**src/rtl/pmem_arbiter_if.sv**
```systemverilog
// Shared pmem port bundle: icache (A), dcache (B) and pmem sides.
// The slave modport is the arbiter's view; master is the environment's.
interface pmem_arbiter_if #(
  parameter int ADDR_WIDTH = 32,
  parameter int LINE_WIDTH = 256
);
  logic                  pmem_read_a;
  logic [ADDR_WIDTH-1:0] pmem_address_a;
  logic                  pmem_resp_a;
  logic                  pmem_error_a;

  logic                  pmem_read_b;
  logic                  pmem_write_b;
  logic [ADDR_WIDTH-1:0] pmem_address_b;
  logic [LINE_WIDTH-1:0] pmem_wdata_b;
  logic                  pmem_resp_b;
  logic                  pmem_error_b;

  logic [LINE_WIDTH-1:0] cache_rdata;

  logic                  pmem_read;
  logic                  pmem_write;
  logic [ADDR_WIDTH-1:0] pmem_address;
  logic [LINE_WIDTH-1:0] pmem_wdata;
  logic                  pmem_resp;
  logic                  pmem_error;
  logic [LINE_WIDTH-1:0] pmem_rdata;

  modport slave (
    input  pmem_read_a, pmem_address_a,
    input  pmem_read_b, pmem_write_b,
    input  pmem_address_b, pmem_wdata_b,
    input  pmem_resp, pmem_error, pmem_rdata,
    output pmem_resp_a, pmem_error_a,
    output pmem_resp_b, pmem_error_b,
    output cache_rdata,
    output pmem_read, pmem_write,
    output pmem_address, pmem_wdata
  );

  modport master (
    output pmem_read_a, pmem_address_a,
    output pmem_read_b, pmem_write_b,
    output pmem_address_b, pmem_wdata_b,
    output pmem_resp, pmem_error, pmem_rdata,
    input  pmem_resp_a, pmem_error_a,
    input  pmem_resp_b, pmem_error_b,
    input  cache_rdata,
    input  pmem_read, pmem_write,
    input  pmem_address, pmem_wdata
  );
endinterface

```
**src/rtl/pmem_arbiter.sv**
```systemverilog
// icache/dcache arbiter for one pmem port; fixed dcache priority on ties,
// round-robin tie-break when PMEM_ARB_RR_EN is defined.
module pmem_arbiter #(
  parameter int ADDR_WIDTH = 32,
  parameter int LINE_WIDTH = 256
) (
  input logic          clk,
  input logic          rst,
  pmem_arbiter_if.slave bus
);

  typedef enum logic [1:0] {
    IDLE    = 2'd0,
    GRANT_A = 2'd1,
    GRANT_B = 2'd2,
    DONE    = 2'd3
  } state_t;

  state_t                state;
  logic                  rd_q;
  logic                  wr_q;
  logic [ADDR_WIDTH-1:0] addr_q;
  logic [LINE_WIDTH-1:0] wdata_q;

  logic req_a;
  logic req_b;
  logic pick_b;
  logic fin;

  assign req_a = bus.pmem_read_a;
  assign req_b = bus.pmem_read_b | bus.pmem_write_b;
  assign fin   = bus.pmem_resp | bus.pmem_error;

`ifdef PMEM_ARB_RR_EN
  logic last_b;
  assign pick_b = req_b & (~req_a | ~last_b);
`else
  assign pick_b = req_b;
`endif

  always_ff @(posedge clk or posedge rst) begin
    if (rst) begin
      state   <= IDLE;
      rd_q    <= 1'b0;
      wr_q    <= 1'b0;
      addr_q  <= '0;
      wdata_q <= '0;
`ifdef PMEM_ARB_RR_EN
      last_b  <= 1'b0;
`endif
    end else begin
      unique case (state)
        IDLE: begin
          if (req_a | req_b) begin
`ifdef PMEM_ARB_RR_EN
            last_b <= pick_b;
`endif
            if (pick_b) begin
              state   <= GRANT_B;
              addr_q  <= bus.pmem_address_b;
              wdata_q <= bus.pmem_wdata_b;
              wr_q    <= bus.pmem_write_b;
              rd_q    <= ~bus.pmem_write_b;
            end else begin
              state  <= GRANT_A;
              addr_q <= bus.pmem_address_a;
              wr_q   <= 1'b0;
              rd_q   <= 1'b1;
            end
          end
        end
        GRANT_A, GRANT_B: begin
          if (fin) begin
            state <= DONE;
            rd_q  <= 1'b0;
            wr_q  <= 1'b0;
          end
        end
        DONE: state <= IDLE;
      endcase
    end
  end

  // Completion is forwarded in the same cycle pmem reports it.
  assign bus.pmem_resp_a  = (state == GRANT_A) & bus.pmem_resp;
  assign bus.pmem_error_a = (state == GRANT_A) & bus.pmem_error;
  assign bus.pmem_resp_b  = (state == GRANT_B) & bus.pmem_resp;
  assign bus.pmem_error_b = (state == GRANT_B) & bus.pmem_error;

  assign bus.cache_rdata  = bus.pmem_rdata;
  assign bus.pmem_read    = rd_q;
  assign bus.pmem_write   = wr_q;
  assign bus.pmem_address = addr_q;
  assign bus.pmem_wdata   = wdata_q;

endmodule

```
**src/flat_wrapper.sv**
```systemverilog
// flat-port wrapper written by rule: the top's interface ports become plain ports
module pmem_arbiter_flat 
#(
  parameter int ADDR_WIDTH = 32,
  parameter int LINE_WIDTH = 256
)
  (clk, rst, bus_pmem_read_a, bus_pmem_address_a, bus_pmem_read_b, bus_pmem_write_b, bus_pmem_address_b, bus_pmem_wdata_b, bus_pmem_resp, bus_pmem_error, bus_pmem_rdata, bus_pmem_resp_a, bus_pmem_error_a, bus_pmem_resp_b, bus_pmem_error_b, bus_cache_rdata, bus_pmem_read, bus_pmem_write, bus_pmem_address, bus_pmem_wdata);
  pmem_arbiter_if #(.ADDR_WIDTH(ADDR_WIDTH), .LINE_WIDTH(LINE_WIDTH)) bus_i ();
  input logic clk;
  input logic rst;
  input wire logic [$bits(bus_i.pmem_read_a)-1:0] bus_pmem_read_a;
  input wire logic [$bits(bus_i.pmem_address_a)-1:0] bus_pmem_address_a;
  input wire logic [$bits(bus_i.pmem_read_b)-1:0] bus_pmem_read_b;
  input wire logic [$bits(bus_i.pmem_write_b)-1:0] bus_pmem_write_b;
  input wire logic [$bits(bus_i.pmem_address_b)-1:0] bus_pmem_address_b;
  input wire logic [$bits(bus_i.pmem_wdata_b)-1:0] bus_pmem_wdata_b;
  input wire logic [$bits(bus_i.pmem_resp)-1:0] bus_pmem_resp;
  input wire logic [$bits(bus_i.pmem_error)-1:0] bus_pmem_error;
  input wire logic [$bits(bus_i.pmem_rdata)-1:0] bus_pmem_rdata;
  output wire logic [$bits(bus_i.pmem_resp_a)-1:0] bus_pmem_resp_a;
  output wire logic [$bits(bus_i.pmem_error_a)-1:0] bus_pmem_error_a;
  output wire logic [$bits(bus_i.pmem_resp_b)-1:0] bus_pmem_resp_b;
  output wire logic [$bits(bus_i.pmem_error_b)-1:0] bus_pmem_error_b;
  output wire logic [$bits(bus_i.cache_rdata)-1:0] bus_cache_rdata;
  output wire logic [$bits(bus_i.pmem_read)-1:0] bus_pmem_read;
  output wire logic [$bits(bus_i.pmem_write)-1:0] bus_pmem_write;
  output wire logic [$bits(bus_i.pmem_address)-1:0] bus_pmem_address;
  output wire logic [$bits(bus_i.pmem_wdata)-1:0] bus_pmem_wdata;
  assign bus_i.pmem_read_a = bus_pmem_read_a;
  assign bus_i.pmem_address_a = bus_pmem_address_a;
  assign bus_i.pmem_read_b = bus_pmem_read_b;
  assign bus_i.pmem_write_b = bus_pmem_write_b;
  assign bus_i.pmem_address_b = bus_pmem_address_b;
  assign bus_i.pmem_wdata_b = bus_pmem_wdata_b;
  assign bus_i.pmem_resp = bus_pmem_resp;
  assign bus_i.pmem_error = bus_pmem_error;
  assign bus_i.pmem_rdata = bus_pmem_rdata;
  assign bus_pmem_resp_a = bus_i.pmem_resp_a;
  assign bus_pmem_error_a = bus_i.pmem_error_a;
  assign bus_pmem_resp_b = bus_i.pmem_resp_b;
  assign bus_pmem_error_b = bus_i.pmem_error_b;
  assign bus_cache_rdata = bus_i.cache_rdata;
  assign bus_pmem_read = bus_i.pmem_read;
  assign bus_pmem_write = bus_i.pmem_write;
  assign bus_pmem_address = bus_i.pmem_address;
  assign bus_pmem_wdata = bus_i.pmem_wdata;
  pmem_arbiter #(.ADDR_WIDTH(ADDR_WIDTH), .LINE_WIDTH(LINE_WIDTH)) u_core (.clk(clk), .rst(rst), .bus(bus_i));
endmodule
```
**config.mk**
```make
export PLATFORM = asap7
export DESIGN_NAME = pmem_arbiter_flat
export DESIGN_NICKNAME = d
export VERILOG_FILES = /design/src/rtl/pmem_arbiter_if.sv /design/src/rtl/pmem_arbiter.sv /design/src/flat_wrapper.sv
export SDC_FILE = /design/constraint.sdc
export NUM_CORES = 1
export LEC_CHECK = 0
export BUFFER_PORTS_ARGS = -buffer_cell BUFx3_ASAP7_75t_R
export CAP_MARGIN = 20
export CORE_AREA = 1 1 37.8 38
export CORNER = TC
export CTS_BUF_LIST = BUFx8_ASAP7_75t_R
export CTS_CLUSTER_DIAMETER = 30
export CTS_CLUSTER_SIZE = 28
export DETAILED_ROUTE_END_ITERATION = 10
export DIE_AREA = 0 0 38.8 39
export HOLD_SLACK_MARGIN = 12.0
export SYNTH_ARGS = -nofsm -noshare
export SYNTH_HDL_FRONTEND = slang
export SYNTH_SLANG_ARGS = --single-unit
```
**constraint.sdc**
```tcl
# times in ps, capacitances in fF
create_clock -name clk -period 1620 [get_ports clk]
set_clock_uncertainty 5 [all_clocks]
set_input_delay 162 -clock clk [delete_from_list [all_inputs] [get_ports clk]]
set_output_delay 162 -clock clk [all_outputs]
set_load 2 [all_outputs]
```
# --- Word-level counts from Yosys, hierarchy flattened ---
# Index checks and enable logic that the tools add are counted.
# Widths: inputs -> output; s select.
word_totals:
  register_bits: 292
  word_cells: 37
classes:
  n_reduce_logical: 7
  eq_ne: 5
  n_mux: 12
  bitwise: 8
op_table:
  columns: ["cell", "n"]
  rows:
  - ["$mux 32", 1]
  - ["$mux 2", 3]
  - ["$pmux 2 s3", 1]
  - ["$reduce_and 3->1", 2]
  - ["$mux 1", 5]
  - ["$and 1x1->1", 4]
  - ["$eq 2x2->1 const B", 2]
  - ["$ne 2x1->1 const B", 2]
  - ["$pmux 1 s2", 2]
  - ["$reduce_and 2->1", 2]
  - ["$or 1x1->1", 3]
  - ["$eq 2x1->1 const B", 1]
  - ["$logic_not 2->1", 1]
  - ["$reduce_bool 2->1", 1]
  - ["$reduce_or 2->1", 1]
  - ["$not 1->1", 1]

# --- Longest topological paths before layout ---
# Gate-level depths: netlist of the first run.
depth:
  ltp_word: 4
  depth_mapped: 7
  mapped_depth_nobuf: 3

# --- Worst setup path before layout of the first run ---
# No wires, ideal clock.
synth_timing:
  path_kind: "input to output"
  from: "input port bus_pmem_error"
  to: "output port bus_pmem_error_a"
  setup_slack_ps: 1262.4
  stages: 1
  t_arrival_ps: 190.6
  path_buffers: 0
  path_cell_list: "AND3x1"
synth_between:
  elab_chain_len: 1
synth_lines:
  columns: ["element", "line_no", "source"]
  rows:
  - ["start: declaration", "flat_wrapper.sv:18", "input wire logic [$bits(bus_i.pmem_error)-1:0] bus_pmem_error;"]
  - ["$and 1x1->1", "pmem_arbiter.sv:86", "assign bus.pmem_error_a = (state == GRANT_A) & bus.pmem_error;"]
  - ["end: declaration", "flat_wrapper.sv:21", "output wire logic [$bits(bus_i.pmem_error_a)-1:0] bus_pmem_error_a;"]
# Every way passes these cells.

# --- Worst setup path in the final report of the first run ---
layout_timing:
  from: "input port bus_pmem_read_b"
  to: "register u_core.wdata_q[113], in the netlist u_core.bus.pmem_wdata[113]"
layout_between:
  elab_chain_len: 3
layout_lines:
  columns: ["element", "line_no", "source"]
  rows:
  - ["start: declaration", "flat_wrapper.sv:13", "input wire logic [$bits(bus_i.pmem_read_b)-1:0] bus_pmem_read_b;"]
  - ["$or 1x1->1 (*)", "pmem_arbiter.sv:31", "assign req_b = bus.pmem_read_b | bus.pmem_write_b;"]
  - ["$or 1x1->1", "pmem_arbiter.sv:54", "if (req_a | req_b) begin"]
  - ["$reduce_and 3->1 (no source line) (*)", null, null]
  - ["end signal: assignment", "pmem_arbiter.sv:61", "wdata_q <= bus.pmem_wdata_b;"]
  - ["end: declaration", "pmem_arbiter.sv:23", "logic [LINE_WIDTH-1:0] wdata_q;"]
# Every way passes the cells marked *; elsewhere a longest branch is shown, timed or not.
# A chain may end at the register's enable or synchronous reset.

==> impl_metrics.yaml, run 1 <==
run_status:
  status: "complete, no violations"
min_path:
  hold_end: "u_core.bus.pmem_read"
  min_path_cells: 1
  hp-class: "flip-flop to flip-flop"
  hp-start: "u_core.bus.pmem_read"
yosys:
  ys_types: 19
  yosys_warnings: 1
  syn-cell-area_sq_um: 214
  synth_seq_cells: 292
  synthCells: 1611
  syn_area_per_cell_sq_um: 0.133
  synth_seq_area_share_pct: 51.6
clocking:
  cts_resized: 0
  holdBufCountCts: 0
  cts_tree: "done"
  post-cts-setup-buffers: 0
  cts.path.max_buffers: 3
  path_clk_slew_ps: 33
  cts.sinks: 292
  ctsHtreeMaxLevel: 1
  cts_buffers: 14
  clk_latency_ps: 90
  root_buffer: "BUFx8"
floorplanning:
  rows: 136
  core_sq_um: 1350
  initial_core_util_pct: 15.9
  die_y_um: 39
  pin_count: 1133
  dieArea_sq_um: 1510
  die_w_um: 38.8
critical_path:
  reg2reg_depth: 5
  cp-startpoint: "bus_pmem_read_b"
  r2r-start: "u_core.state[0]"
  start_kind: "primary input"
  worstPathMaxFanout: 88
  rr_endpoint: "u_core.bus.pmem_wdata[113]"
  reg2reg_slack_ps: 1115
  worstPathRequired_ps: 1698
  worstSetupPathType: "primary input to flip-flop"
  worstPathArrival_ps: 680
  end_kind: "flip-flop"
placement:
  gp_congestion: 0.559
  port_buffers: 620
  hpwl_um: 5650
timing:
  min_period_ps: 603
  final_max_slew_viol_count: 0
  setup_viol: 0
  fin_tns_setup_ps: 0
  slew_headroom_pct: 15.4
  period_share_pct: 37.2
  rsz0062_at_grt: "no"
  hold_viol: 0
  fmax_mhz: 1660
  tightestPinTransition_ps: 271
cells_and_area:
  fin_util_pct: 19.9
  fillers: 5690
  final_common_cell: "BUFx3"
  seq_area_sq_um: 111
  syn_to_final_growth_pct: 25.2
  n_antenna_cell: 0
  drive_above_1_share_pct: 44.9
  nets: 2776
  layout_common_cells: "BUFx3, OA21x2, INVx1"
  multiInputGateArea_sq_um: 63.0
grt:
  grt.overflow.total: 0
  use_m2_pct: 11.6
  grt_pass1_vias: 14500
  m4_usage_pct: 3.90
  grt_use_m3_pct: 8.87
  grt_pass1_wl_um: 10200
  busiest_layer: "M2"
  track_usage_pct: 5.58
  grt_max_degree: 89
route:
  viasPerCell: 6.54
  wl_m3_um: 2810
  drc: 0
  m4_length_um: 1210
  drtIter0Drc: 403
  firstDrtPassIters: 4
  route.vias.total: 16600
  routed_wl_um: 7440
  ant_nets: 0
  wl_per_cell_um: 2.94
  m2_length_um: 2570
power:
  p_leak_nw: 195
  power.density_nw_per_um2: 4210
  peakVddDrop_mv: 1.17
flow_run:
  maxCapViolCount: 0
[sequential cells by signal (all words and copies together), names as in the netlist]
register,cells
u_core.bus.pmem_wdata,256
u_core.bus.pmem_read,1
u_core.bus.pmem_write,1
u_core.bus.pmem_address,32
u_core.state,2
[worst max path at each step]
stage / to / slack, ps / cells after the start
detailed placement: u_core.bus.pmem_wdata[113] / 970 / 6
global placement: u_core.bus.pmem_wdata[105] / 969 / 6
floorplan: u_core.bus.pmem_address[0] / 645 / 1
finish: u_core.bus.pmem_wdata[113] / 1017 / 6
global route: u_core.bus.pmem_wdata[113] / 1024 / 6
CTS: u_core.bus.pmem_wdata[113] / 1071 / 6
[kinds of logic after synthesis]
group	after synthesis	synth area share, %
buffers and inverters	657	19.0
AO/OA/AOI/OAI	360	17.0
AND/OR/NAND/NOR	300	12.4
flip-flops	292	51.6
adder cells (fa/ha/maj)	1	0.0612
other	1	0.0204
[routing by layer]
metal  share of wire [%]  vias to the layer above
M6                   2.4                       38
M3                    38                     1272
M4                    16                      585
M1                     -                     5702
M2                    35                     8757
M7                  0.81                        -
M5                   8.2                      220
[through the flow]
step	area, sq um	cells	hold slack, ps	total power, mW	worst slack, ps
final	268	2535	51.8	1.13	1017
after floorplan	227	1902	50.3	0.831	645
after CTS	268	2535	51.8	1.14	1071
after global routing	268	2535	52.1	1.18	1024
after global placement	265	2518	52.5	1.04	969
after detailed placement	265	2518	52.1	1.04	970
[worst max-delay path: stages]
cell and delay, ps:
BUFx3 42, NOR2x2 71, NOR2x2 89, BUFx6f 59
BUFx6f 73, OA21x2 51
[where the power goes]
| group | total (mW) | switching, mW | internal [mW] |
|---|---|---|---|
| combinational | 0.615 | 0.296 | 0.319 |
| clock | 0.104 | 0.0690 | 0.0351 |
| sequential | 0.410 | 0.0322 | 0.378 |
[synth_stat cells (all sizes together)]
master	n	area, sq um
MAJ	1	0.131
OAI21	1	0.117
BUF	363	27.8
AND3	4	0.350
AOI21	2	0.233
NAND2	2	0.292
AND2	2	0.175
OR3	289	25.3
INV	294	12.9
DFFASRHQN	292	111
NOR2	2	0.292
OA21	321	32.8
AO21	34	2.97
OAI22	2	0.292
OR2	1	0.0875
TIEHI	1	0.0437
[cell type report]
class                      instances  share of cell area [%]
inverter                         294                    4.81
clock buffer                      16                    1.04
sequential                       292                    41.3
timing repair buffer             638                    20.9
tie                              292                    4.76
multi-input combinational        661                    23.5
tap                              341                    3.71
clock inverter                     1                  0.0706
No activity file was read; power rests on OpenSTA's default activity.
==> run 2: changes to the inputs <==
- clock period: 1620 -> 520 ps (I/O delays scaled with it)
==> run 2 against run 1 <==
Global-route usage up 0.30 points. Total power rose to 3.2 times the previous value. Sequential power rose to 3.1 times the previous value. Highest routed layer unchanged. Clock power rose to 3.1 times the previous value. Critical path depth down 2. Cell area up 17%. Worst setup slack worse by 900 ps. Critical endpoint is now u_core.bus.pmem_wdata[239]. Core utilization up 3.3 points.
==> impl_metrics.yaml, run 2 (synthesis gave the netlist of run 1 again) <==
cells_and_area:
  fillers: 5481
  largest_reg_flops: 256
  multiInputGateArea_sq_um: 63.0
  layout_common_cells: "BUFx3, BUFx2, OA21x2"
  drive_above_1_share_pct: 56.8
  final_common_cell: "BUFx3"
  fin_area_sq_um: 313
  n_antenna_cell: 0
  seq_area_sq_um: 111
  syn_to_final_growth_pct: 46.0
  fin_util_pct: 23.2
  nets: 3379
clocking:
  cts.path.max_buffers: 3
  path_clk_slew_ps: 29
  cts.sinks: 292
  cts_buffers: 14
  root_buffer: "BUFx8"
  post-cts-setup-buffers: 0
  cts_tree: "done"
  ctsHtreeMaxLevel: 1
  clk_latency_ps: 87
critical_path:
  reg2reg_depth: 4
  worstPathRequired_ps: 597
  worstPathMaxFanout: 95
  rr_endpoint: "u_core.bus.pmem_wdata[239]"
  start_kind: "flip-flop"
  worstPathArrival_ps: 482
  r2r-start: "u_core.state[0]"
  reg2reg_slack_ps: 115
  end_kind: "flip-flop"
  worstSetupPathType: "flip-flop to flip-flop"
timing:
  slew_headroom_pct: 22.9
  setup_viol: 0
  tightestPinTransition_ps: 247
  fmax_mhz: 2470
  final_max_slew_viol_count: 0
  rsz0062_at_grt: "no"
  fin_tns_setup_ps: 0
  hold_viol: 0
  period_share_pct: 77.8
  min_period_ps: 405
  fin_hold_ws_ps: 20.1
route:
  route.vias.total: 19600
  routed_wl_um: 7890
  wl_per_cell_um: 2.51
  viasPerCell: 6.25
  drc: 0
  ant_nets: 0
  drtIter0Drc: 533
  firstDrtPassIters: 6
grt:
  track_usage_pct: 5.88
  grt.overflow.total: 0
  grt_pass1_vias: 17100
  grt_max_degree: 103
  grt_pass1_wl_um: 11000
power:
  p_int_mw: 2.34
  seqPwrFrac_pct: 35.4
  power.density_nw_per_um2: 11600
  switching_share_pct: 35.2
  peakVddDrop_mv: 3.48
  comb_power_share_pct: 55.8
  power.switching_mw: 1.27
  p_leak_nw: 238
  pwr-share-clk_pct: 8.8
min_path:
  min_path_cells: 4
  hp-class: "primary input to flip-flop"
  hp-start: "bus_pmem_wdata_b[99]"
  hold_end: "u_core.bus.pmem_wdata[99]"
floorplanning:
  initial_core_util_pct: 15.9
  pin_count: 1133
  die_w_um: 38.8
  core_sq_um: 1350
  die_y_um: 39
  dieArea_sq_um: 1510
  rows: 136
run_status:
  status: "complete, no violations"
placement:
  place_area_sq_um: 267
  port_buffers: 620
  gp_congestion: 0.565
  hpwl_um: 5720
flow_run:
  maxCapViolCount: 0
[run 2: changes by cell type in the layout (fill, tap and decap cells not counted)]
cell / previous run / this run
BUFx2: 0 / 596
BUFx6f: 4 / 8
BUFx10: 0 / 3
INVx8: 0 / 2
BUFx8: 16 / 15
INVx11: 1 / 0
INVx4: 1 / 0
INVx5: 0 / 1
[run 2: layout make-up]
cell class,count,share of cell area [%]
clock inverter,2,0.0792
inverter,294,4.14
timing repair buffer,1241,32.2
sequential,292,35.4
tie,292,4.08
clock buffer,15,0.839
multi-input combinational,661,20.1
tap,341,3.18
[run 2: metrics by stage]
stage,setup WS [ps],power [mW],cells
after floorplan,66.9,2.58,1902
after global placement,147,3.25,2525
after detailed placement,144,3.25,2525
after CTS,150,3.64,3051
after global routing,111,3.76,3138
final,115,3.62,3138
[run 2: worst max path at each step]
| stage | start | endpoint | cells past startpoint |
|---|---|---|---|
| after floorplan | rst | u_core.bus.pmem_address[0] | 1 |
| after global placement | bus_pmem_write_b | u_core.bus.pmem_wdata[241] | 5 |
| after detailed placement | bus_pmem_write_b | u_core.bus.pmem_wdata[240] | 5 |
| after CTS | u_core.state[0] | u_core.bus.pmem_wdata[240] | 4 |
| after global routing | u_core.state[0] | u_core.bus.pmem_wdata[247] | 4 |
| final | u_core.state[0] | u_core.bus.pmem_wdata[239] | 4 |
[run 2: worst max-delay path, stage by stage, from the launching register on]
cell         delay (ps)
DFFASRHQNx1          94
NAND2x2              56
NOR2x2               60
BUFx6f               50
OA21x2               58
[run 2: timing repair]
action	in CTS	in global routing
hold buffers	509	87
gates resized for setup	0	0
endpoints found under the hold margin	381	48
[run 2: power groups by stage]
stage | clock network [mW] | logic, mW | registers, mW
floorplan | 0 | 1.29 | 1.29
global placement | 0 | 1.95 | 1.30
detailed placement | 0 | 1.95 | 1.30
CTS | 0.332 | 2.03 | 1.28
global route | 0.348 | 2.12 | 1.29
finish | 0.319 | 2.02 | 1.28
[run 2: routing by layer]
layer  part of all wire, %  vias up  wire [um]  GRT usage, %
M1                       -     6908          -             -
M2                      35    10300       2780          12.8
M3                      41     1603       3200          10.1
M4                      14      613       1110          2.98
M5                     7.7      194        609          2.60
M6                     2.2       12        175          1.37
M7                   0.013        -          1             0
==> run 3: changes to the inputs <==
- ABC_AREA: not set -> 1
- CORE_AREA: 1 1 37.8 38 -> 1 1 37.6 37.8
- DIE_AREA: 0 0 38.8 39 -> 0 0 38.6 38.8
- clock period: 520 -> 340 ps (I/O delays scaled with it)
==> run 3 against run 2 <==
The run now ends with negative hold slack unresolved. Critical endpoint is now u_core.bus.pmem_wdata[152]. Core utilization increased by 3.1 points. Highest routed layer unchanged. Register-to-register slack got worse by 95 ps. Final cell count increased by 18%.
==> impl_metrics.yaml, run 3 <==
cells_and_area:
  syn_to_final_growth_pct: 66.9
  fillers: 5310
  largest_reg_flops: 256
  seq_area_sq_um: 111
  layout_common_cells: "BUFx2, BUFx3, INVx1, DFFASRHQNx1, TIEHIx1"
  n_antenna_cell: 0
  drive_above_1_share_pct: 54.8
  nets: 3941
  multiInputGateArea_sq_um: 60.7
  final_common_cell: "BUFx2"
timing:
  slew_headroom_pct: 58.0
  fmax_mhz: 3130
  period_share_pct: 94.0
  fin_hold_ws_ps: -8.28
  min_period_ps: 319
  final_max_slew_viol_count: 0
  tightestPinTransition_ps: 135
  rsz0062_at_grt: "yes"
  fin_tns_setup_ps: 0
  hold_viol: 8
  setup_viol: 0
min_path:
  hp-class: "primary input to flip-flop"
  hp-start: "bus_pmem_wdata_b[111]"
  hold_end: "u_core.bus.pmem_wdata[111]"
  min_path_cells: 4
route:
  firstDrtPassIters: 4
  wl_m3_um: 3570
  ant_nets: 0
  m4_length_um: 1330
  drtIter0Drc: 425
  drc: 0
  route.vias.total: 21000
  routed_wl_um: 8190
  m2_length_um: 2600
  wl_per_cell_um: 2.21
  highest-signal-layer: "M7"
  viasPerCell: 5.68
yosys:
  synth_seq_cells: 292
  ys.flop_type: "DFFASRHQNx1"
  ys_types: 22
  synth_seq_area_share_pct: 52.3
  synthCells: 1584
  syn-cell-area_sq_um: 212
  synthTopCellsByCount: "BUFx2, INVx1, DFFASRHQNx1, AO21x1, NOR2x1"
  yosysTopAreaCell: "DFFASRHQNx1"
  synthArstFlopShare_pct: 100
  yosys_warnings: 1
  post-synth-top-count-cell: "BUFx2"
  synth_top_area_share_pct: 52.3
  syn_area_per_cell_sq_um: 0.134
  synthTopCellsByArea: "DFFASRHQNx1, AO21x1, NOR2x1, BUFx2, INVx1"
critical_path:
  worstPathMaxFanout: 28
  end_kind: "flip-flop"
  worstSetupPathType: "flip-flop to flip-flop"
  reg2reg_depth: 8
  cp-startpoint: "u_core.state[1]"
  r2r-start: "u_core.state[1]"
  worstPathArrival_ps: 385
  start_kind: "flip-flop"
  worstPathRequired_ps: 405
  rr_endpoint: "u_core.bus.pmem_wdata[152]"
  reg2reg_slack_ps: 21
floorplanning:
  pin_count: 1133
  dieArea_sq_um: 1500
  initial_core_util_pct: 15.8
  die_y_um: 38.8
  core_sq_um: 1340
  rows: 136
  die_w_um: 38.6
clocking:
  cts.path.max_buffers: 3
  clk_latency_ps: 88
  root_buffer: "BUFx8"
  cts.sinks: 292
  ctsHtreeMaxLevel: 1
  path_clk_slew_ps: 31
  cts_tree: "done"
  cts_buffers: 14
power:
  peakVddDrop_mv: 6.81
  power.density_nw_per_um2: 18400
  report.power.total_mw: 6.48
  p_leak_nw: 258
run_status:
  violations: "negative hold slack"
  status: "complete, but fails checks"
flow_run:
  maxCapViolCount: 0
placement:
  hpwl_um: 5740
  port_buffers: 620
  gp_congestion: 0.577
grt:
  grt_pass1_vias: 16600
  track_usage_pct: 5.61
  grt_max_degree: 103
  grt.overflow.total: 0
  grt_pass1_wl_um: 10300
[run 3: cell count changes after synthesis, moves of 6 or more]
| cell | before | now |
|---|---|---|
| BUFx4f | 4 | 10 |
| OA21x2 | 321 | 0 |
| BUFx3 | 14 | 8 |
| BUFx12f | 0 | 9 |
| NOR2x1 | 0 | 258 |
| OR3x1 | 289 | 0 |
| OAI21x1 | 1 | 70 |
| AO21x1 | 34 | 273 |
| NAND2x1 | 0 | 33 |
| AO21x2 | 0 | 16 |
| BUFx2 | 332 | 294 |
[run 3: stage by stage]
stage	instance area, sq um	instances	hold slack [ps]	utilization [%]	setup WS, ps
5_1_grt	353	3700	-15.0	26.3	0.225
4_1_cts	308	3081	-51.6	22.9	10.3
6_report	353	3700	-8.28	26.3	20.5
3_3_place_gp	267	2549	51.9	19.9	41.8
3_5_place_dp	267	2549	51.9	19.9	34.5
2_1_floorplan	224	1875	35.8	-	42.1
[run 3: timing repair]
action / 4_1_cts / 5_1_grt
setup buffers: 0 / 2
hold buffers: 515 / 617
endpoints found under the setup margin: 0 / 2
resized for setup: 0 / 2
endpoints found under the hold margin: 383 / 383
[run 3: report_power, final]
part           total, mW  switching (mW)  internal [mW]
sequential          2.12           0.389           1.73
clock              0.481           0.323          0.158
combinational       3.88            1.78           2.10
total               6.48            2.49           3.99
[run 3: area by class of cell]
class	count	share of cell area, %
Timing Repair Buffer	1798	40.5
Sequential cell	292	31.4
Multi-Input combinational cell	664	17.2
Inverter	296	3.71
Tie cell	292	3.62
Tap cell	341	2.82
Clock buffer	15	0.743
Clock inverter	2	0.116
[run 3: cell families after synthesis]
family	share of synthesized area (%)
buffers and inverters	19.0
AOI/OAI and AO/OA	16.0
xor gates and xnor gates	0.0758
other	0.0207
DFF	52.3
and+or+nand+nor	12.6
[run 3: worst max-delay path, stage by stage, from the launching register on]
cell,delay (ps)
DFFASRHQNx1,74
NAND2x2,24
INVx2,16
AND2x6,33
BUFx12f,35
BUFx6f,29
NOR2x1,18
AO21x1,18
BUFx2,18
[run 3: layer usage]
layer | vias to the layer above | track usage [%]
M4 | 600 | 4.19
M2 | 10700 | 10.9
M7 | - | 0.183
M3 | 1762 | 10.0
M5 | 228 | 1.94
M6 | 14 | 1.09
M1 | 7747 | -
[run 3: worst max-delay path by stage]
stage	end	slack (ps)	cells after the start
final	u_core.bus.pmem_wdata[152]	21	8
after global routing	u_core.bus.pmem_wdata[152]	0.2	8
after CTS	u_core.bus.pmem_wdata[152]	10	8
after detailed placement	u_core.bus.pmem_wdata[146]	34	7
after global placement	u_core.bus.pmem_wdata[146]	42	7
after floorplan	u_core.bus.pmem_address[0]	42	1
